The PDK used here is ASAP7 with modified .lib files: the timing, capacitance and power values were changed, while the .lef, .gds and wire RC files are unchanged. All results below are for the modified .lib, and differ from what the original PDK gives.

**config.mk**
```make
export PLATFORM = asap7
export DESIGN_NAME = rsqrt_nr_iterative
export DESIGN_NICKNAME = d
export VERILOG_FILES = /design/src/rtl/rsqrt_pkg.sv /design/src/rtl/rsqrt_seed_lut.sv /design/src/rtl/rsqrt_nr_iterative.sv
export SDC_FILE = /design/constraint.sdc
export NUM_CORES = 2
export LEC_CHECK = 0
export BC_NLDM_LIB_FILES = /design/modified/asap7sc7p5t_AO_RVT_FF_nldm_211120.lib /design/modified/asap7sc7p5t_INVBUF_RVT_FF_nldm_220122.lib /design/modified/asap7sc7p5t_OA_RVT_FF_nldm_211120.lib /design/modified/asap7sc7p5t_SIMPLE_RVT_FF_nldm_211120.lib /design/modified/asap7sc7p5t_SEQ_RVT_FF_nldm_220123.lib
export BUFFER_PORTS_ARGS = -buffer_cell BUFx4_ASAP7_75t_R
export CORE_MARGIN = 1
export CORE_UTILIZATION = 60
export CORNER = BC
export DETAILED_ROUTE_END_ITERATION = 16
export GPL_TIMING_DRIVEN = 0
export PLACE_DENSITY = 0.79
export SLEW_MARGIN = 0
export SYNTH_ARGS = -nofsm -noshare
export SYNTH_HDL_FRONTEND = slang
export SYNTH_SLANG_ARGS = --single-unit
```
**constraint.sdc**
```tcl
# times in ps, capacitances in fF
create_clock -name CLK -period 2150 [get_ports CLK]
set_input_delay 215 -clock CLK [delete_from_list [all_inputs] [get_ports CLK]]
set_output_delay 215 -clock CLK [all_outputs]
set_load 2 [all_outputs]
```
**src/rtl/rsqrt_pkg.sv**
```systemverilog
// Shared definitions for the iterative Newton-Raphson rsqrt/sqrt unit.
// Holds the controller state encoding, the default internal fixed-point format
// and small elaboration-time helpers.
package rsqrt_pkg;

  localparam int unsigned DEF_WL    = 24;
  localparam int unsigned DEF_GUARD = 4;

  // Internal datapath is unsigned Q2.FW at the default configuration.
  localparam int unsigned FW = DEF_WL - 1 + DEF_GUARD;
  localparam logic [FW+1:0] THREE = {2'b11, {FW{1'b0}}};

  typedef enum logic [2:0] {
    StIdle,
    StSeed,
    StSq,
    StMx,
    StMy,
    StFin,
    StRnd,
    StDone
  } state_e;

  // 3.0 in Q2.fw for non-default formats.
  function automatic logic [63:0] three_q(input int unsigned fw);
    return 64'd3 << fw;
  endfunction

  function automatic int unsigned clamp_iter(input int unsigned req, input int unsigned max_iter);
    return (req > max_iter) ? max_iter : req;
  endfunction

endpackage

```
**src/rtl/rsqrt_seed_lut.sv**
```systemverilog
// Registered seed ROM for the reciprocal square root.
// Entry a holds 1/sqrt(x) at the midpoint of the a-th slice of [1.0, 2.0),
// unsigned Q1.(DataW-1). The table is computed at elaboration.
//   clk_i   clock
//   rst_ni  asynchronous active-low reset, clears the read register
//   en_i    read enable; data_o updates only when set
//   addr_i  slice index (top fraction bits of the operand)
//   data_o  registered seed
module rsqrt_seed_lut #(
  parameter int unsigned AddrW   = 6,
  parameter int unsigned DataW   = 13,
  parameter string       LutFile = ""
) (
  input  logic             clk_i,
  input  logic             rst_ni,
  input  logic             en_i,
  input  logic [AddrW-1:0] addr_i,
  output logic [DataW-1:0] data_o
);

  localparam int unsigned Depth = 2 ** AddrW;

  function automatic longint unsigned isqrt(input longint unsigned v);
    longint unsigned rem = v;
    longint unsigned res = 0;
    longint unsigned b   = 64'd1 << 62;
    while (b > rem) b = b >> 2;
    while (b != 0) begin
      if (rem >= res + b) begin
        rem = rem - (res + b);
        res = (res >> 1) + b;
      end else begin
        res = res >> 1;
      end
      b = b >> 2;
    end
    return res;
  endfunction

  // y * 2^(DataW-1) = sqrt(2^(AddrW+1+2(DataW-1)) / (2^(AddrW+1) + 2a + 1)); the
  // extra factor of 4 under the root gives one bit for round-to-nearest.
  function automatic logic [DataW-1:0] seed_val(input int unsigned a);
    longint unsigned num = 64'd1 << (AddrW + 1 + 2 * (DataW - 1) + 2);
    longint unsigned den = (64'd1 << (AddrW + 1)) + 64'(2 * a + 1);
    longint unsigned y   = (isqrt(num / den) + 64'd1) >> 1;
    longint unsigned top = (64'd1 << DataW) - 64'd1;
    if (y > top) y = top;
    return DataW'(y);
  endfunction

  logic [DataW-1:0] rom [Depth];
  logic [DataW-1:0] data_q;

  for (genvar i = 0; i < Depth; i++) begin : g_entry
    localparam logic [DataW-1:0] Val = seed_val(i);
    assign rom[i] = Val;
  end

  always_ff @(posedge clk_i or negedge rst_ni) begin
    if (!rst_ni) begin
      data_q <= '0;
    end else if (en_i) begin
      data_q <= rom[addr_i];
    end
  end

  assign data_o = data_q;

endmodule

```
**src/rtl/rsqrt_nr_iterative.sv**
```systemverilog
// Iterative Newton-Raphson 1/sqrt(x) and sqrt(x) for x in [1.0, 2.0), Q1.(WL-1).
// One shared multiplier is sequenced through SQ/MX/MY per iteration, plus FIN
// (x*y) in sqrt mode, then rounding.
//   CLK, nRST        clock, asynchronous active-low reset
//   CE               clock enable; all state holds when low
//   in_valid/ready   operand handshake (ready only when idle)
//   din, mode, iter  operand, 0=rsqrt 1=sqrt, iteration request (clamped)
//   out_valid/ready  result handshake; result held until taken
//   dout, err        result Q1.(WL-1), out-of-range flag
module rsqrt_nr_iterative
  import rsqrt_pkg::*;
#(
  parameter int unsigned WL           = DEF_WL,
  parameter int unsigned LUT_bits     = 13,
  parameter int unsigned LUT_addWidth = 6,
  parameter int unsigned MAX_ITER     = 3,
  parameter int unsigned GUARD        = DEF_GUARD,
  parameter string       LUT_FILE     = "LUT_isqt_NR.txt",
  localparam int unsigned IterW       = $clog2(MAX_ITER + 1)
) (
  input  logic             CLK,
  input  logic             nRST,
  input  logic             CE,
  input  logic             in_valid,
  output logic             in_ready,
  input  logic [WL-1:0]    din,
  input  logic             mode,
  input  logic [IterW-1:0] iter,
  output logic             out_valid,
  input  logic             out_ready,
  output logic [WL-1:0]    dout,
  output logic             err
);

  localparam int unsigned Fw = WL - 1 + GUARD;
  localparam int unsigned Iw = Fw + 2;          // Q2.Fw
  localparam int unsigned Mw = WL + GUARD + 2;  // multiplier operand width
  localparam logic [Iw-1:0] Three = (Fw == FW) ? Iw'(THREE) : Iw'(three_q(Fw));

  state_e           state_q, state_d;
  logic [WL-1:0]    x_q, x_d;
  logic             mode_q, mode_d;
  logic             bad_q, bad_d;
  logic [IterW-1:0] k_q, k_d;
  logic [Iw-1:0]    y_q, y_d;
  logic [Iw-1:0]    t_q, t_d;
  logic [WL-1:0]    dout_q, dout_d;
  logic             err_q, err_d;

  logic                accept;
  logic [LUT_bits-1:0] seed;
  logic [Iw-1:0]       seed_ext, x_ext, three_minus_t;
  logic [Mw-1:0]       op_a, op_b;
  logic [2*Mw-1:0]     prod;
  logic [Iw-1:0]       prod_t, prod_h;
  logic [Iw:0]         rnd_sum;
  logic [Iw-GUARD:0]   rnd_sh;
  state_e              after_iters;
  logic                unused_bits;

  assign in_ready  = (state_q == StIdle);
  assign out_valid = (state_q == StDone);
  assign dout      = dout_q;
  assign err       = err_q;
  assign accept    = CE & in_valid & in_ready;

  // Seed read is launched at accept so it is ready while in SEED.
  rsqrt_seed_lut #(
    .AddrW  (LUT_addWidth),
    .DataW  (LUT_bits),
    .LutFile(LUT_FILE)
  ) u_seed_lut (
    .clk_i (CLK),
    .rst_ni(nRST),
    .en_i  (accept),
    .addr_i(din[WL-2 -: LUT_addWidth]),
    .data_o(seed)
  );

  assign seed_ext      = Iw'(seed) << (Fw - (LUT_bits - 1));
  assign x_ext         = {1'b0, x_q, {GUARD{1'b0}}};
  assign three_minus_t = Three - t_q;

  always_comb begin
    op_a = '0;
    op_b = '0;
    unique case (state_q)
      StSq:  begin op_a = Mw'(y_q);   op_b = Mw'(y_q);           end
      StMx:  begin op_a = Mw'(x_ext); op_b = Mw'(t_q);           end
      StMy:  begin op_a = Mw'(y_q);   op_b = Mw'(three_minus_t); end
      StFin: begin op_a = Mw'(x_ext); op_b = Mw'(y_q);           end
      default: ;
    endcase
  end

  assign prod   = {{Mw{1'b0}}, op_a} * {{Mw{1'b0}}, op_b};
  assign prod_t = prod[Fw +: Iw];
  assign prod_h = prod[Fw+1 +: Iw];  // product then /2 for the MY step

  // Half-up rounding from Fw to WL-1 fraction bits.
  assign rnd_sum = {1'b0, y_q} + ((Iw + 1)'(1) << (GUARD - 1));
  assign rnd_sh  = rnd_sum[Iw:GUARD];

  assign unused_bits = ^{prod[Fw-1:0], prod[2*Mw-1:Fw+Iw+1], rnd_sum[GUARD-1:0]};

  assign after_iters = mode_q ? StFin : StRnd;

  always_comb begin
    state_d = state_q;
    x_d     = x_q;
    mode_d  = mode_q;
    bad_d   = bad_q;
    k_d     = k_q;
    y_d     = y_q;
    t_d     = t_q;
    dout_d  = dout_q;
    err_d   = err_q;
    if (CE) begin
      unique case (state_q)
        StIdle: begin
          if (in_valid) begin
            x_d     = din;
            mode_d  = mode;
            bad_d   = ~din[WL-1];
            k_d     = IterW'(clamp_iter(32'(iter), MAX_ITER));
            state_d = StSeed;
          end
        end
        StSeed: begin
          if (bad_q) begin
            err_d   = 1'b1;
            dout_d  = mode_q ? '0 : '1;
            state_d = StDone;
          end else begin
            y_d     = seed_ext;
            state_d = (k_q == '0) ? after_iters : StSq;
          end
        end
        StSq: begin
          t_d     = prod_t;
          state_d = StMx;
        end
        StMx: begin
          t_d     = prod_t;
          state_d = StMy;
        end
        StMy: begin
          y_d     = prod_h;
          k_d     = k_q - IterW'(1);
          state_d = (k_q == IterW'(1)) ? after_iters : StSq;
        end
        StFin: begin
          y_d     = prod_t;
          state_d = StRnd;
        end
        StRnd: begin
          dout_d  = (|rnd_sh[Iw-GUARD:WL]) ? '1 : rnd_sh[WL-1:0];
          err_d   = 1'b0;
          state_d = StDone;
        end
        StDone: begin
          if (out_ready) state_d = StIdle;
        end
        default: state_d = StIdle;
      endcase
    end
  end

  always_ff @(posedge CLK or negedge nRST) begin
    if (!nRST) begin
      state_q <= StIdle;
      x_q     <= '0;
      mode_q  <= 1'b0;
      bad_q   <= 1'b0;
      k_q     <= '0;
      y_q     <= '0;
      t_q     <= '0;
      dout_q  <= '0;
      err_q   <= 1'b0;
    end else begin
      state_q <= state_d;
      x_q     <= x_d;
      mode_q  <= mode_d;
      bad_q   <= bad_d;
      k_q     <= k_d;
      y_q     <= y_d;
      t_q     <= t_d;
      dout_q  <= dout_d;
      err_q   <= err_d;
    end
  end

endmodule
```
**asap7_excerpts/config.mk**
```make
# Excerpt of asap7/config.mk
# A value set with ?= is a default, which the design's own settings replace.
export DONT_USE_CELLS          = *x1p*_ASAP7* *xp*_ASAP7*
export DONT_USE_CELLS          += SDF* ICG*
export PLACE_DENSITY ?= 0.60
export MIN_ROUTING_LAYER       ?= M2
export MIN_CLK_ROUTING_LAYER   ?= M4
export MAX_ROUTING_LAYER       ?= M7
```
**asap7_excerpts/tech.lef**
```lef
# Excerpt of asap7/lef/asap7_tech_1x_201209.lef
LAYER M2
  TYPE ROUTING ;
  DIRECTION HORIZONTAL ;
  WIDTH 0.018 ;
  PITCH 0.045 0.036 ;
END M2
LAYER M3
  TYPE ROUTING ;
  DIRECTION VERTICAL ;
  PITCH 0.036 ;
  WIDTH 0.018 ;
END M3
LAYER M4
  TYPE ROUTING ;
  DIRECTION HORIZONTAL ;
  PITCH 0.048 ;
  WIDTH 0.024 ;
END M4
LAYER M5
  TYPE ROUTING ;
  DIRECTION VERTICAL ;
  PITCH 0.048 ;
  WIDTH 0.024 ;
END M5
LAYER M6
  TYPE ROUTING ;
  DIRECTION HORIZONTAL ;
  PITCH 0.064 ;
  WIDTH 0.032 ;
END M6
LAYER M7
  TYPE ROUTING ;
  DIRECTION VERTICAL ;
  PITCH 0.064 ;
  WIDTH 0.032 ;
  TYPE ROUTING ;
  DIRECTION VERTICAL ;
END M7
# Excerpt of asap7/lef/asap7sc7p5t_28_R_1x_220121a.lef
SITE asap7sc7p5t
  CLASS CORE ;
  SIZE 0.054 BY 0.270 ;
END asap7sc7p5t
```
**asap7_excerpts/setRC.tcl**
```tcl
# Excerpt of asap7/setRC.tcl
# Resistance in kohm and capacitance in fF, per um of wire. Final timing uses extracted values instead.
set_layer_rc -layer M2 -resistance 4.62311E-02 -capacitance 1.84542E-01
set_layer_rc -layer M3 -resistance 3.63251E-02 -capacitance 1.53955E-01
set_layer_rc -layer M4 -resistance 2.03083E-02 -capacitance 1.89434E-01
set_layer_rc -layer M5 -resistance 1.93005E-02 -capacitance 1.71593E-01
set_layer_rc -layer M6 -resistance 1.18619E-02 -capacitance 1.76146E-01
set_layer_rc -layer M7 -resistance 1.25311E-02 -capacitance 1.47030E-01
set_wire_rc -signal -resistance 3.23151E-02 -capacitance 1.73323E-01
set_wire_rc -clock -resistance 5.13971E-02 -capacitance 1.44549E-01
```
**asap7_excerpts/modified/cells.lib**
```liberty
/* Modified .lib (not the original ASAP7 values) */
/* Excerpt of the modified library that the flow read. It holds, for a selection of cell families,
   the type with the most total area after synthesis. It also covers part of the worst setup path
   after layout. Delay tables are given for some arcs of that path, cut to the rows and columns near
   its slews and loads. Of an arc's conditions, only those that set its delay on the path are kept.
   The other tables are samples, cut to their first index points. Units and nominal conditions, the
   same in each file, are given once. Other cells, attributes and tables are omitted. */
/* /design/modified/asap7sc7p5t_AO_RVT_FF_nldm_211120.lib (modified) */
library (asap7sc7p5t_AO_RVT_FF_nldm_211120) {
  delay_model : table_lookup;
  capacitive_load_unit (1,ff);
  leakage_power_unit : "1pW";
  time_unit : "1ps";
  voltage_unit : "1V";
  nom_voltage : 0.77;
  lu_table_template (delay_template_7x7_x1) {
    variable_1 : input_net_transition;
    variable_2 : total_output_net_capacitance;
  }
  cell (AO21x1_ASAP7_75t_R) {
    area : 0.08748;
    leakage_power () {
      value : 30.3456;
    }
    pin (Y) {
      direction : output;
      function : "(A1 * A2) + (B)";
      timing () {
        related_pin : "A1";
        timing_sense : positive_unate;
        timing_type : combinational;
        cell_fall (delay_template_7x7_x1) {
          index_1 ("10, 20, 40");
          index_2 ("0.72, 1.44, 2.88, 5.76");
          values ( \
            "16.0646, 18.2909, 22.1546, 29.222", \
            "18.9984, 21.243, 25.1139, 32.1869", \
            "23.291, 25.5861, 29.5681, 36.7549" \
          );
        }
      }
    }
    pin (A1) {
      direction : input;
      capacitance : 0.607608;
      rise_capacitance : 0.607608;
      fall_capacitance : 0.599365;
    }
    pin (A2) {
      direction : input;
      capacitance : 0.62149;
      rise_capacitance : 0.62149;
      fall_capacitance : 0.621321;
    }
    pin (B) {
      direction : input;
      capacitance : 0.621774;
      rise_capacitance : 0.614282;
      fall_capacitance : 0.621774;
    }
  }
}
/* /design/modified/asap7sc7p5t_INVBUF_RVT_FF_nldm_220122.lib (modified) */
library (asap7sc7p5t_INVBUF_RVT_FF_nldm_211120) {
  lu_table_template (delay_template_7x7_x1) {
    variable_1 : input_net_transition;
    variable_2 : total_output_net_capacitance;
  }
  power_lut_template (power_template_7x7_x1) {
    variable_1 : input_transition_time;
    variable_2 : total_output_net_capacitance;
  }
  cell (BUFx2_ASAP7_75t_R) {
    area : 0.0729;
    leakage_power () {
      value : 38.2706;
    }
    pin (Y) {
      direction : output;
      function : "A";
      timing () {
        related_pin : "A";
        timing_sense : positive_unate;
        timing_type : combinational;
        cell_rise (delay_template_7x7_x1) {
          index_1 ("5, 10, 20");
          index_2 ("1.44, 2.88, 5.76");
          values ( \
            "13.7313, 16.206, 20.5942", \
            "15.3813, 17.8496, 22.2405", \
            "18.3052, 20.7582, 25.1379" \
          );
        }
      }
    }
    pin (A) {
      direction : input;
      capacitance : 0.421241;
      rise_capacitance : 0.421241;
      fall_capacitance : 0.420995;
    }
  }
  cell (INVx1_ASAP7_75t_R) {
    area : 0.04374;
    leakage_power () {
      value : 12.7203;
    }
    pin (Y) {
      direction : output;
      function : "!A";
      timing () {
        related_pin : "A";
        timing_sense : negative_unate;
        timing_type : combinational;
        cell_fall (delay_template_7x7_x1) {
          index_1 ("20, 40, 80");
          index_2 ("0.72, 1.44, 2.88");
          values ( \
            "11.8318, 16.1547, 22.8307", \
            "14.8681, 20.6966, 29.7239", \
            "18.4537, 26.2747, 38.1934" \
          );
        }
      }
      internal_power () {
        related_pin : "A";
        rise_power (power_template_7x7_x1) {
          index_1 ("5, 10, 20");
          index_2 ("0.72, 1.44, 2.88");
          values ( \
            "0.266955, 0.274939, 0.28149", \
            "0.257032, 0.261837, 0.2667", \
            "0.260498, 0.262376, 0.263942" \
          );
        }
      }
    }
    pin (A) {
      direction : input;
      capacitance : 0.540136;
      rise_capacitance : 0.540106;
      fall_capacitance : 0.540136;
    }
  }
}
/* /design/modified/asap7sc7p5t_OA_RVT_FF_nldm_211120.lib (modified) */
library (asap7sc7p5t_OA_RVT_FF_nldm_211120) {
  lu_table_template (delay_template_7x7_x1) {
    variable_1 : input_net_transition;
    variable_2 : total_output_net_capacitance;
  }
  cell (OA211x2_ASAP7_75t_R) {
    area : 0.11664;
    pin (Y) {
      direction : output;
      function : "(A1 * B * C) + (A2 * B * C)";
      timing () {
        related_pin : "C";
        timing_sense : positive_unate;
        timing_type : combinational;
        when : "(A1 * A2 * B)";
        cell_fall (delay_template_7x7_x1) {
          index_1 ("5, 10");
          index_2 ("2.88, 5.76, 11.52");
          values ( \
            "49.2789, 56.8465, 69.5291", \
            "51.8048, 59.3934, 72.0532" \
          );
        }
      }
    }
    pin (A1) {
      direction : input;
      capacitance : 0.443756;
      rise_capacitance : 0.440044;
      fall_capacitance : 0.443756;
    }
    pin (A2) {
      direction : input;
      capacitance : 0.467744;
      rise_capacitance : 0.467455;
      fall_capacitance : 0.467744;
    }
    pin (B) {
      direction : input;
      capacitance : 0.358354;
      rise_capacitance : 0.358354;
      fall_capacitance : 0.352839;
    }
    pin (C) {
      direction : input;
      capacitance : 0.366754;
      rise_capacitance : 0.366754;
      fall_capacitance : 0.360096;
    }
  }
  cell (OA21x2_ASAP7_75t_R) {
    area : 0.10206;
    leakage_power () {
      value : 79.3233;
    }
    pin (Y) {
      direction : output;
      function : "(A1 * B) + (A2 * B)";
    }
    pin (A1) {
      direction : input;
      capacitance : 0.507053;
      rise_capacitance : 0.500298;
      fall_capacitance : 0.507053;
    }
    pin (A2) {
      direction : input;
      capacitance : 0.531762;
      rise_capacitance : 0.531762;
      fall_capacitance : 0.531705;
    }
    pin (B) {
      direction : input;
      capacitance : 0.521783;
      rise_capacitance : 0.521783;
      fall_capacitance : 0.515987;
    }
  }
}
/* /design/modified/asap7sc7p5t_SIMPLE_RVT_FF_nldm_211120.lib (modified) */
library (asap7sc7p5t_SIMPLE_RVT_FF_nldm_250407) {
  lu_table_template (delay_template_7x7) {
    variable_1 : input_net_transition;
    variable_2 : total_output_net_capacitance;
  }
  power_lut_template (power_template_7x7) {
    variable_1 : input_transition_time;
    variable_2 : total_output_net_capacitance;
  }
  cell (AND2x2_ASAP7_75t_R) {
    area : 0.08748;
    cell_leakage_power : 57.5754;
    leakage_power () {
      value : 57.5754;
    }
    pin (Y) {
      direction : output;
      function : "(A * B)";
      internal_power () {
        related_pin : "B";
        rise_power (power_template_7x7) {
          index_1 ("5, 10, 20");
          index_2 ("1.44, 2.88, 5.76");
          values ( \
            "0.975931, 1.00852, 1.03989", \
            "0.961174, 0.989661, 1.0242", \
            "0.942603, 0.960223, 0.997222" \
          );
        }
      }
    }
    pin (A) {
      direction : input;
      capacitance : 0.407179;
      rise_capacitance : 0.407179;
      fall_capacitance : 0.39905;
    }
    pin (B) {
      direction : input;
      capacitance : 0.415448;
      rise_capacitance : 0.41482;
      fall_capacitance : 0.415448;
    }
  }
  cell (AND3x1_ASAP7_75t_R) {
    area : 0.08748;
    pin (Y) {
      direction : output;
      function : "(A * B * C)";
      timing () {
        related_pin : "A";
        timing_sense : positive_unate;
        timing_type : combinational;
        cell_rise (delay_template_7x7) {
          index_1 ("20, 40, 80");
          index_2 ("1.44, 2.88, 5.76");
          values ( \
            "30.9833, 37.134, 48.1766", \
            "35.7296, 42.0388, 53.305", \
            "42.4386, 48.6813, 59.9126" \
          );
        }
      }
    }
    pin (A) {
      direction : input;
      capacitance : 0.470392;
      rise_capacitance : 0.469744;
      fall_capacitance : 0.470392;
    }
    pin (B) {
      direction : input;
      capacitance : 0.440962;
      rise_capacitance : 0.440962;
      fall_capacitance : 0.432919;
    }
    pin (C) {
      direction : input;
      capacitance : 0.4647;
      rise_capacitance : 0.4647;
      fall_capacitance : 0.456104;
    }
  }
  cell (FAx1_ASAP7_75t_R) {
    area : 0.20412;
    cell_leakage_power : 111.981;
    leakage_power () {
      value : 111.981;
    }
    pin (CON) {
      direction : output;
      function : "(!A * !B) + (!A * !CI) + (!B * !CI)";
      timing () {
        related_pin : "A";
        timing_sense : negative_unate;
        timing_type : combinational;
        cell_rise (delay_template_7x7) {
          index_1 ("5, 10, 20");
          index_2 ("0.72, 1.44");
          values ( \
            "21.631, 27.452", \
            "23.7166, 29.5572", \
            "27.5318, 33.3721" \
          );
        }
      }
      internal_power () {
        related_pin : "CI";
        rise_power (power_template_7x7) {
          index_1 ("5, 10, 20");
          index_2 ("0.72, 1.44");
          values ( \
            "0.721659, 0.726629", \
            "0.711039, 0.718833", \
            "0.694328, 0.705696" \
          );
        }
      }
    }
    pin (SN) {
      direction : output;
      function : "(A * B * !CI) + (A * !B * CI) + (!A * B * CI) + (!A * !B * !CI)";
    }
    pin (A) {
      direction : input;
      capacitance : 2.04328;
      rise_capacitance : 2.04328;
      fall_capacitance : 2.0414;
    }
    pin (B) {
      direction : input;
      capacitance : 2.24198;
      rise_capacitance : 2.23871;
      fall_capacitance : 2.24198;
    }
    pin (CI) {
      direction : input;
      capacitance : 1.65129;
      rise_capacitance : 1.64904;
      fall_capacitance : 1.65129;
    }
  }
  cell (NAND2x1_ASAP7_75t_R) {
    area : 0.08748;
    cell_leakage_power : 40.1625;
    leakage_power () {
      value : 40.1625;
    }
    pin (Y) {
      direction : output;
      function : "(!A) + (!B)";
      timing () {
        related_pin : "A";
        timing_sense : negative_unate;
        timing_type : combinational;
        cell_rise (delay_template_7x7) {
          index_1 ("20, 40");
          index_2 ("1.44, 2.88, 5.76");
          values ( \
            "16.16, 20.6404, 29.0971", \
            "21.5299, 27.3677, 36.839" \
          );
        }
      }
    }
    pin (A) {
      direction : input;
      capacitance : 0.863184;
      rise_capacitance : 0.863184;
      fall_capacitance : 0.836248;
    }
    pin (B) {
      direction : input;
      capacitance : 0.86444;
      rise_capacitance : 0.863152;
      fall_capacitance : 0.86444;
    }
  }
  cell (NOR2x1_ASAP7_75t_R) {
    area : 0.08748;
    cell_leakage_power : 28.4412;
    leakage_power () {
      value : 28.4412;
    }
    pin (Y) {
      direction : output;
      function : "(!A * !B)";
      timing () {
        related_pin : "A";
        timing_sense : negative_unate;
        timing_type : combinational;
        cell_fall (delay_template_7x7) {
          index_1 ("10, 20");
          index_2 ("0.72, 1.44");
          values ( \
            "11.5254, 13.9762", \
            "14.6452, 17.7518" \
          );
        }
      }
    }
    pin (A) {
      direction : input;
      capacitance : 1.02407;
      rise_capacitance : 0.989585;
      fall_capacitance : 1.02407;
    }
    pin (B) {
      direction : input;
      capacitance : 1.03794;
      rise_capacitance : 1.03794;
      fall_capacitance : 1.0361;
    }
  }
  cell (OR2x2_ASAP7_75t_R) {
    area : 0.08748;
    cell_leakage_power : 39.5156;
    leakage_power () {
      value : 39.5156;
    }
    pin (Y) {
      direction : output;
      function : "(A) + (B)";
    }
    pin (A) {
      direction : input;
      capacitance : 0.442072;
      rise_capacitance : 0.432363;
      fall_capacitance : 0.442072;
    }
    pin (B) {
      direction : input;
      capacitance : 0.440472;
      rise_capacitance : 0.440472;
      fall_capacitance : 0.440033;
    }
  }
  cell (OR5x1_ASAP7_75t_R) {
    area : 0.11664;
    pin (Y) {
      direction : output;
      function : "(A) + (B) + (C) + (D) + (E)";
      timing () {
        related_pin : "D";
        timing_sense : positive_unate;
        timing_type : combinational;
        cell_fall (delay_template_7x7) {
          index_1 ("20, 40");
          index_2 ("2.88, 5.76");
          values ( \
            "70.844, 85.2177", \
            "75.6559, 90.0429" \
          );
        }
      }
    }
    pin (A) {
      direction : input;
      capacitance : 0.436852;
      rise_capacitance : 0.436852;
      fall_capacitance : 0.435386;
    }
    pin (B) {
      direction : input;
      capacitance : 0.402308;
      rise_capacitance : 0.393535;
      fall_capacitance : 0.402308;
    }
    pin (C) {
      direction : input;
      capacitance : 0.400765;
      rise_capacitance : 0.391566;
      fall_capacitance : 0.400765;
    }
    pin (D) {
      direction : input;
      capacitance : 0.401078;
      rise_capacitance : 0.391164;
      fall_capacitance : 0.401078;
    }
    pin (E) {
      direction : input;
      capacitance : 0.43247;
      rise_capacitance : 0.421925;
      fall_capacitance : 0.43247;
    }
  }
  cell (TIEHIx1_ASAP7_75t_R) {
    area : 0.04374;
    cell_leakage_power : 0.596744;
    leakage_power () {
      value : 0.596744;
    }
    pin (H) {
      direction : output;
      function : "1";
    }
  }
  cell (XNOR2x2_ASAP7_75t_R) {
    area : 0.16038;
    cell_leakage_power : 60.2024;
    leakage_power () {
      value : 60.2024;
    }
    pin (Y) {
      direction : output;
      function : "(A * B) + (!A * !B)";
      timing () {
        related_pin : "A";
        timing_sense : non_unate;
        timing_type : combinational;
        cell_rise (delay_template_7x7) {
          index_1 ("5, 10");
          index_2 ("1.44, 2.88");
          values ( \
            "25.9191, 28.7534", \
            "27.3634, 30.2044" \
          );
        }
      }
    }
    pin (A) {
      direction : input;
      capacitance : 0.930726;
      rise_capacitance : 0.925214;
      fall_capacitance : 0.930726;
    }
    pin (B) {
      direction : input;
      capacitance : 0.872332;
      rise_capacitance : 0.872332;
      fall_capacitance : 0.789667;
    }
  }
}
/* /design/modified/asap7sc7p5t_SEQ_RVT_FF_nldm_220123.lib (modified) */
library (asap7sc7p5t_SEQ_RVT_FF_nldm_220123) {
  lu_table_template (delay_template_7x7) {
    variable_1 : input_net_transition;
    variable_2 : total_output_net_capacitance;
  }
  cell (DFFASRHQNx1_ASAP7_75t_R) {
    area : 0.37908;
    leakage_power () {
      value : 127.75;
    }
    pin (QN) {
      direction : output;
      function : "IQN";
      timing () {
        related_pin : "CLK";
        timing_sense : non_unate;
        timing_type : rising_edge;
        cell_rise (delay_template_7x7) {
          index_1 ("5, 10, 20");
          index_2 ("2.88, 5.76, 11.52");
          values ( \
            "74.0886, 89.5734, 115.914", \
            "76.5334, 92.015, 118.415", \
            "80.8658, 96.3522, 122.742" \
          );
        }
      }
    }
    pin (CLK) {
      direction : input;
      capacitance : 0.488057;
      rise_capacitance : 0.488057;
      fall_capacitance : 0.487869;
    }
    pin (D) {
      direction : input;
      capacitance : 0.604726;
      rise_capacitance : 0.604726;
      fall_capacitance : 0.601896;
    }
    pin (RESETN) {
      direction : input;
      capacitance : 0.778822;
      rise_capacitance : 0.778822;
      fall_capacitance : 0.776294;
    }
    pin (SETN) {
      direction : input;
      capacitance : 1.12953;
      rise_capacitance : 1.12725;
      fall_capacitance : 1.12953;
    }
    ff (IQN,IQNN) {
      clear : "!SETN";
      clocked_on : "CLK";
      next_state : "!D";
      preset : "!RESETN";
    }
  }
}
```
# results with the modified .lib
Word-level counts from Yosys, hierarchy flattened

Memories as Yosys holds them, arrays and structs flattened. A register that Yosys moved wholly into a read port is not among the register bits.
Cells that the tools add are included.
W data, S select, Z words.

Memories kept: 1
Word-level logic and storage cells: 66
Output and inout bits: 27
Memory bits (read-only): 832
Register bits after elaboration: 114
Input bits: 32

Reductions and logical operators: 17
Multipliers: 1
Add/sub/neg operators: 3
Mux-type cells: 19
Bitwise logic cells: 4
Eq/ne operators: 12

Memories:

| memory          | words | width | read ports | clocked after Yosys merged registers in | wr ports | line                 | RTL |
|---|---|---|---|---|---|---|---|
| (no name shown) | 64    | 13    | 1          | 1                                       | 0        | rsqrt_seed_lut.sv:63 | `data_q <= rom[addr_i];` |

Operators with widths:

| operator                 | number |
|---|---|
| $pmux W29 S3             | 2 |
| $mux W24                 | 3 |
| $pmux W29 S2             | 1 |
| $mul A30 B30 Y57         | 1 |
| $pmux W24 S2             | 1 |
| $add A29 B4 Y30 const B  | 1 |
| $mux W29                 | 1 |
| $sub A29 B29 Y29 const A | 1 |
| $pmux W3 S8              | 1 |
| $mux W3                  | 5 |
| $reduce_and A3 Y1        | 5 |
| $eq A3 B3 Y1 const B     | 4 |
| $reduce_or A2 Y1         | 5 |
| $not A6 Y7               | 1 |
| $eq A3 B2 Y1 const B     | 2 |
| $ne A2 B2 Y1 const B     | 3 |
| $mux W2                  | 2 |
| $pmux W2 S2              | 1 |
| $reduce_bool A2 Y1       | 2 |
| $eq A3 B1 Y1 const B     | 1 |
| $logic_not A3 Y1         | 1 |
| $reduce_bool A3 Y1       | 1 |
| $and A1 B1 Y1            | 2 |
| $eq A2 B1 Y1 const B     | 1 |
| 8 further kinds          | 8 |

Longest topological paths before layout

Word-level depth: 5
Depth in mapped cells: 46
Depth with buffers taken out: 43

By module

From an unflattened synthesis, not the netlist that was laid out.

Cell total of the unflattened synthesis: 4907
Area total of the unflattened synthesis: 533.628 sq um

Modules (own cells, without submodules):

| module             | seq. area each (sq um) | area an instance (sq um) | times used | cells each |
|---|---|---|---|---|
| rsqrt_nr_iterative | 43.215                 | 510.256                  | 1          | 4702 |
| rsqrt_seed_lut     | 4.549                  | 23.372                   | 1          | 205 |

Least setup slack after synthesis

OpenSTA, ideal clock, no wires.

Kind: reg2reg
Start point: register t_q[0]
End point: register y_q[21]
Buffers on the path: 2
Path slack: 574.7 ps
Stages on the path, launching flop included: 43
Data arrival time: 1550.3 ps
Clock period less this slack: 1575.3 ps
Cells stage by stage: DFFASRHQNx1 > AND3x1 > AND5x1 > AND2x2 > AND3x1 > AND4x1 > AND3x1 > AND2x2 > AND3x1 > AND3x1 > OA21x2 > OA22x2 > BUFx2 > BUFx2 > NOR2x1 > FAx1 > INVx1 > FAx1 > [7 not listed] > FAx1 > INVx1 > FAx1 > INVx1 > FAx1 > XNOR2x2 > INVx1 > NAND2x1 > NOR2x1 > AND4x1 > AND4x1 > OA211x2 > OR5x1 > AND2x2 > AO21x1 > OA21x2 > OA33x2 > OAI21x1

Longest elaborated chain between the ends: 4

Ends and longest elaborated chain:

| element                  | line                      | RTL |
|---|---|---|
| start: declaration       | rsqrt_nr_iterative.sv:46  | `logic [Iw-1:0] t_q, t_d;` |
| start signal: assignment | rsqrt_nr_iterative.sv:187 | `t_q <= t_d;` |
| $sub A29 B29 Y29         | rsqrt_nr_iterative.sv:82  | `assign three_minus_t = Three - t_q;` |
| $pmux W29 S3 *           | rsqrt_nr_iterative.sv:87  | `unique case (state_q)` |
| $mul A30 B30 Y57 *       | rsqrt_nr_iterative.sv:96  | `assign prod = {{Mw{1'b0}}, op_a} * {{Mw{1'b0}}, op_b};` |
| $pmux W29 S3 *           | rsqrt_nr_iterative.sv:119 | `unique case (state_q)` |
| end signal: assignment   | rsqrt_nr_iterative.sv:186 | `y_q <= y_d;` |
| end: declaration         | rsqrt_nr_iterative.sv:45  | `logic [Iw-1:0] y_q, y_d;` |

Mark *: on every way between the ends. The rest lies on a longest branch, timed or not.
A chain may end at the register's enable or synchronous reset.

Final worst setup path

Ends and elaborated chain as after synthesis.

Cells and area after synthesis, for the excerpt's cell types

Cells by type:

| library cell                  | number | area (sq um) |
|---|---|---|
| FAx1                          | 672    | 137.169 |
| INVx1                         | 1193   | 52.182 |
| AND2x2                        | 569    | 49.776 |
| DFFASRHQNx1                   | 126    | 47.764 |
| XNOR2x2                       | 258    | 41.378 |
| NOR2x1                        | 283    | 24.757 |
| BUFx2                         | 310    | 22.599 |
| NAND2x1                       | 235    | 20.558 |
| AO21x1                        | 222    | 19.421 |
| OR2x2                         | 135    | 11.810 |
| OA21x2                        | 82     | 8.369 |
| AND3x1                        | 82     | 7.173 |
| OA211x2                       | 39     | 4.549 |
| OR5x1                         | 5      | 0.583 |
| TIEHIx1                       | 1      | 0.044 |
| types not in the excerpt (31) | 620    | 81.983 |
| all cells                     | 4832   | 530.114 |

Cell delays on the worst setup path of the routed design

With extracted wires. A load is pins plus wire; the timer also models wire resistance, so a delay can differ from the table's value at that load.

Kind: reg2reg
Launch clock arrival: 55.9 ps

Arcs:

| library cell    | timing arc | edges        | input wire delay (ps) | slew at the input (ps) | load (fF) | cell delay (ps) |
|---|---|---|---|---|---|---|
| DFFASRHQNx1     | CLK to QN  | rise to rise | 0.0                   | 9.6                    | 4.94      | 86.9 |
| AND3x1          | A to Y     | rise to rise | 1.2                   | 65.6                   | 3.36      | 48.0 |
| AND5x1          | E to Y     | rise to rise | 0.6                   | 35.4                   | 3.38      | 54.2 |
| AND2x2          | B to Y     | rise to rise | 0.6                   | 39.3                   | 2.18      | 32.2 |
| AND3x1          | B to Y     | rise to rise | 0.1                   | 15.7                   | 5.52      | 45.0 |
| AND4x1          | C to Y     | rise to rise | 1.5                   | 53.9                   | 2.40      | 45.6 |
| AND3x1          | C to Y     | rise to rise | 0.3                   | 29.4                   | 1.76      | 32.3 |
| AND2x2          | B to Y     | rise to rise | 0.1                   | 22.1                   | 2.98      | 29.7 |
| AND3x1          | C to Y     | rise to rise | 0.6                   | 19.3                   | 2.57      | 34.5 |
| AND3x1          | C to Y     | rise to rise | 0.1                   | 28.6                   | 3.49      | 39.3 |
| OA21x2          | A2 to Y    | rise to rise | 0.2                   | 36.3                   | 0.70      | 34.5 |
| OA22x2          | B2 to Y    | rise to rise | 0.1                   | 11.7                   | 6.46      | 40.4 |
| [23 not listed] | n/a        | n/a          | n/a                   | n/a                    | n/a       | n/a |
| INVx1           | A to Y     | rise to fall | 0.8                   | 28.5                   | 1.42      | 17.9 |
| NAND2x1         | A to Y     | fall to rise | 0.1                   | 21.9                   | 1.55      | 17.0 |
| NOR2x1          | A to Y     | rise to fall | 0.1                   | 18.8                   | 1.39      | 17.0 |
| AND4x1          | A to Y     | fall to fall | 0.1                   | 19.7                   | 1.91      | 24.2 |
| AND4x1          | A to Y     | fall to fall | 0.2                   | 17.0                   | 0.74      | 19.0 |
| OA211x2         | C to Y     | fall to fall | 0.1                   | 9.0                    | 3.50      | 52.4 |
| OR5x1           | D to Y     | fall to fall | 1.6                   | 28.4                   | 3.91      | 77.6 |
| AND2x2          | A to Y     | fall to fall | 0.8                   | 49.2                   | 1.97      | 38.1 |
| AO21x1          | A1 to Y    | fall to fall | 0.2                   | 13.7                   | 2.75      | 22.6 |
| OA21x2          | A2 to Y    | fall to fall | 0.5                   | 17.9                   | 3.44      | 38.8 |
| OA33x2          | B2 to Y    | fall to fall | 1.0                   | 22.6                   | 1.40      | 48.1 |
| OAI21x1         | B to Y     | fall to rise | 0.2                   | 19.9                   | 0.84      | 12.8 |

Data arrival time: 1857.8 ps
Data required time: 2182.1 ps
Path slack: 324.3 ps

# results with the modified .lib
==> flow_metrics.py <==
metrics = {
    "run_status": {
        "outcome": "finished with violations",
        "violations": "max-slew violations",
    },
    "synth": {
        "async_reset_ff_share_pct": 100,
        "syn_inst": 4832,
        "ys_seq_area_share_pct": 9.01,
        "yosys-top-cells-count": "INVx1 (1,193), FAx1 (672), AND2x2 (569)",
        "synth_ff_type": "DFFASRHQNx1",
        "synth_area_um2": 530,
        "syn_avg_cell_area_um2": 0.110,
        "synth.top_cell.area_share_pct": 25.9,
        "ys_seq_elements": 126,
        "ys.warnings.count": 1,
        "yosys.area.top_type": "FAx1",
        "synth_cell_type_count": 46,
        "synthTopCellsByArea": "FAx1 (26%), INVx1 (9.8%), AND2x2 (9.4%)",
        "yosysMostFrequentCell": "INVx1",
    },
    "clocking": {
        "cts_tree": "done",
        "clkTransAtPathRegs_ps": 10,
        "cts_sinks": 126,
        "cts.htree.levels": 4,
        "cts_setup_buffers": 0,
        "postCtsHoldBufs": 0,
        "cts_inserted_buffers": 17,
        "clk_latency_ps": 59,
        "clockBufferDepth": 2,
        "ctsResizeCount": 0,
        "ctsRootBufferMaster": "BUFx8",
    },
    "critical_path": {
        "crit_slowest_cell": "FAx1",
        "slowest_delay_ps": 108,
        "cp_data_required_time_ps": 2182,
        "cp-start-kind": "register",
        "endpoint_kind": "register",
        "cp_max_fo": 10,
        "path_class": "register to register",
        "cp.arrival_ps": 1858,
    },
    "detailed_routing": {
        "wl_per_cell_um": 2.78,
        "postRouteAntennaNets": 0,
        "via_per_inst": 7.61,
        "drt-total-wl_um": 14800,
        "via_count": 40500,
        "drtIter0Drc": 1119,
        "drc": 0,
        "dr.pass1.iters": 7,
    },
    "sta": {
        "hold_viol": 0,
        "finalSetupViolCount": 0,
        "rsz0062_at_grt": "false",
        "worst_pin_slew_ps": 362,
        "slew_viol_final": 67,
        "finalClockSkew_ps": 6.27,
        "tns_ps": 0,
        "fin_crit_ps": 1826,
        "slew_headroom_pct": -13.0,
        "finalCritPeriodShare_pct": 84.9,
        "max_clock_freq_mhz": 548,
    },
    "floorplan": {
        "coreArea_um2": 872,
        "ios": 59,
        "row_count": 109,
        "start_util_pct": 60.8,
        "dieHeight_um": 31.7,
        "dieArea_mm2": 0.00101,
        "fp.dieW_um": 31.7,
    },
    "final_layout": {
        "nets": 5735,
        "n_antenna_cell": 0,
        "layout-drive-gt1-share_pct": 35.0,
        "area_growth_pct": 5.29,
    },
    "global_routing": {
        "grt_pass1_wl_um": 21900,
        "grt_overflow": 0,
        "grt_pass1_vias": 37800,
        "grt_start_max_net_pins": 127,
        "grt_usage_pct": 17.9,
    },
    "placed_design": {
        "dp_hpwl_um": 12500,
        "io_buffers": 55,
        "place_congestion": 0.695,
    },
    "flow_run": {
        "cap_viol_max_count": 0,
    },
    "min_path": {
        "holdCritPathClass": "register to register",
    },
}
==> final timing paths <==
check                                                        end                  from  slack, ps  cells after the start
worst max register to register               y_q[21]$_DFFE_PN0P_    t_q[0]$_DFFE_PN0P_        324                     42
max in group asynchronous                     t_q[0]$_DFFE_PN0P_                  nRST       1872                      1
worst min register to register              dout[12]$_DFFE_PN0P_  dout[12]$_DFFE_PN0P_         57                      1
worst min-delay path                        dout[12]$_DFFE_PN0P_  dout[12]$_DFFE_PN0P_         57                      1
min in group asynchronous       u_seed_lut.data_o[0]$_DFFE_PN0P_                  nRST        153                      1
worst max-delay path                         y_q[21]$_DFFE_PN0P_    t_q[0]$_DFFE_PN0P_        324                     42
==> cell usage in the layout (no fill, tap or decap), types with 39 or more instances in the layout <==
| cell type | n |
|---|---|
| OA21x2 | 82 |
| INVx1 | 1193 |
| NOR2x1 | 283 |
| OAI21x1 | 39 |
| XNOR2x2 | 258 |
| XOR2x2 | 119 |
| OAI22x1 | 46 |
| DFFASRHQNx1 | 126 |
| BUFx2 | 310 |
| AO21x1 | 222 |
| MAJx2 | 94 |
| FAx1 | 672 |
| TIEHIx1 | 126 |
| OA211x2 | 39 |
| OR2x2 | 135 |
| AND2x2 | 569 |
| BUFx4 | 56 |
| NAND2x1 | 235 |
| OR3x1 | 71 |
| AOI21x1 | 44 |
| AND3x1 | 82 |
==> cell families after synthesis <==
logic type                 count (synthesis)  synth area share, %
adders and majority gates                766                 28.2
other                                      1              0.00825
buffers and inverters                   1516                 14.4
xor gates and xnor gates                 377                 11.4
and+or+nand+nor                         1448                 24.2
DFF                                      126                 9.01
AOI/OAI and AO/OA                        598                 12.7
==> stage by stage <==
step           hold WS, ps  utilization [%]  instance area, µm²  setup slack, ps  instances
4_1_cts               57.5             64.0                 558              345       5317
3_5_place_dp          56.9             62.9                 549              351       5285
5_1_grt               59.7             64.0                 558              277       5317
6_report              57.3             64.0                 558              324       5317
3_3_place_gp          56.5             62.9                 549              366       5285
2_1_floorplan         53.7                -                 536              575       4957
==> layout make-up <==
class	instances	area [µm²]
buffer	323	24.3
clock buffer	24	7.96
clock inverter	8	1.04
fill	4732	314
inverter	1193	52.2
multi-input combinational	3189	406
sequential	126	47.8
tap	273	7.96
tie	126	5.51
timing repair buffer	55	5.61
==> registers in the layout, indices dropped and copies added (netlist names) <==
register and count:
x_q 24, dout 24, t_q 29, state_q 3, u_seed_lut.data_o 12, y_q 29
k_q 2, mode_q 1, err 1, bad_q 1
==> worst max-delay path, delay by kind of cell, from the launching register on <==
family | cells | cell delay [ps]
AND/OR/NAND/NOR | 16 | 583
adder cells (fa/ha/maj) | 8 | 509
AO/OA/AOI/OAI | 7 | 250
flip-flops | 1 | 87
buffers and inverters | 10 | 298
XOR/XNOR | 1 | 51
==> per-layer routing <==
| layer | vias to the layer above | wire (µm) | GRT usage [%] |
|---|---|---|---|
| M4 | 506 | 2910 | 7.19 |
| M2 | 22600 | 3640 | 36.6 |
| M7 | - | 10 | 0.0995 |
| M6 | 2 | 41 | 0.0740 |
| M1 | 13200 | - | - |
| M5 | 30 | 699 | 4.95 |
| M3 | 4205 | 7500 | 38.5 |
Power is not shown: default switching activity piles up to over one toggle a cycle in this logic, so the estimate is an artifact.
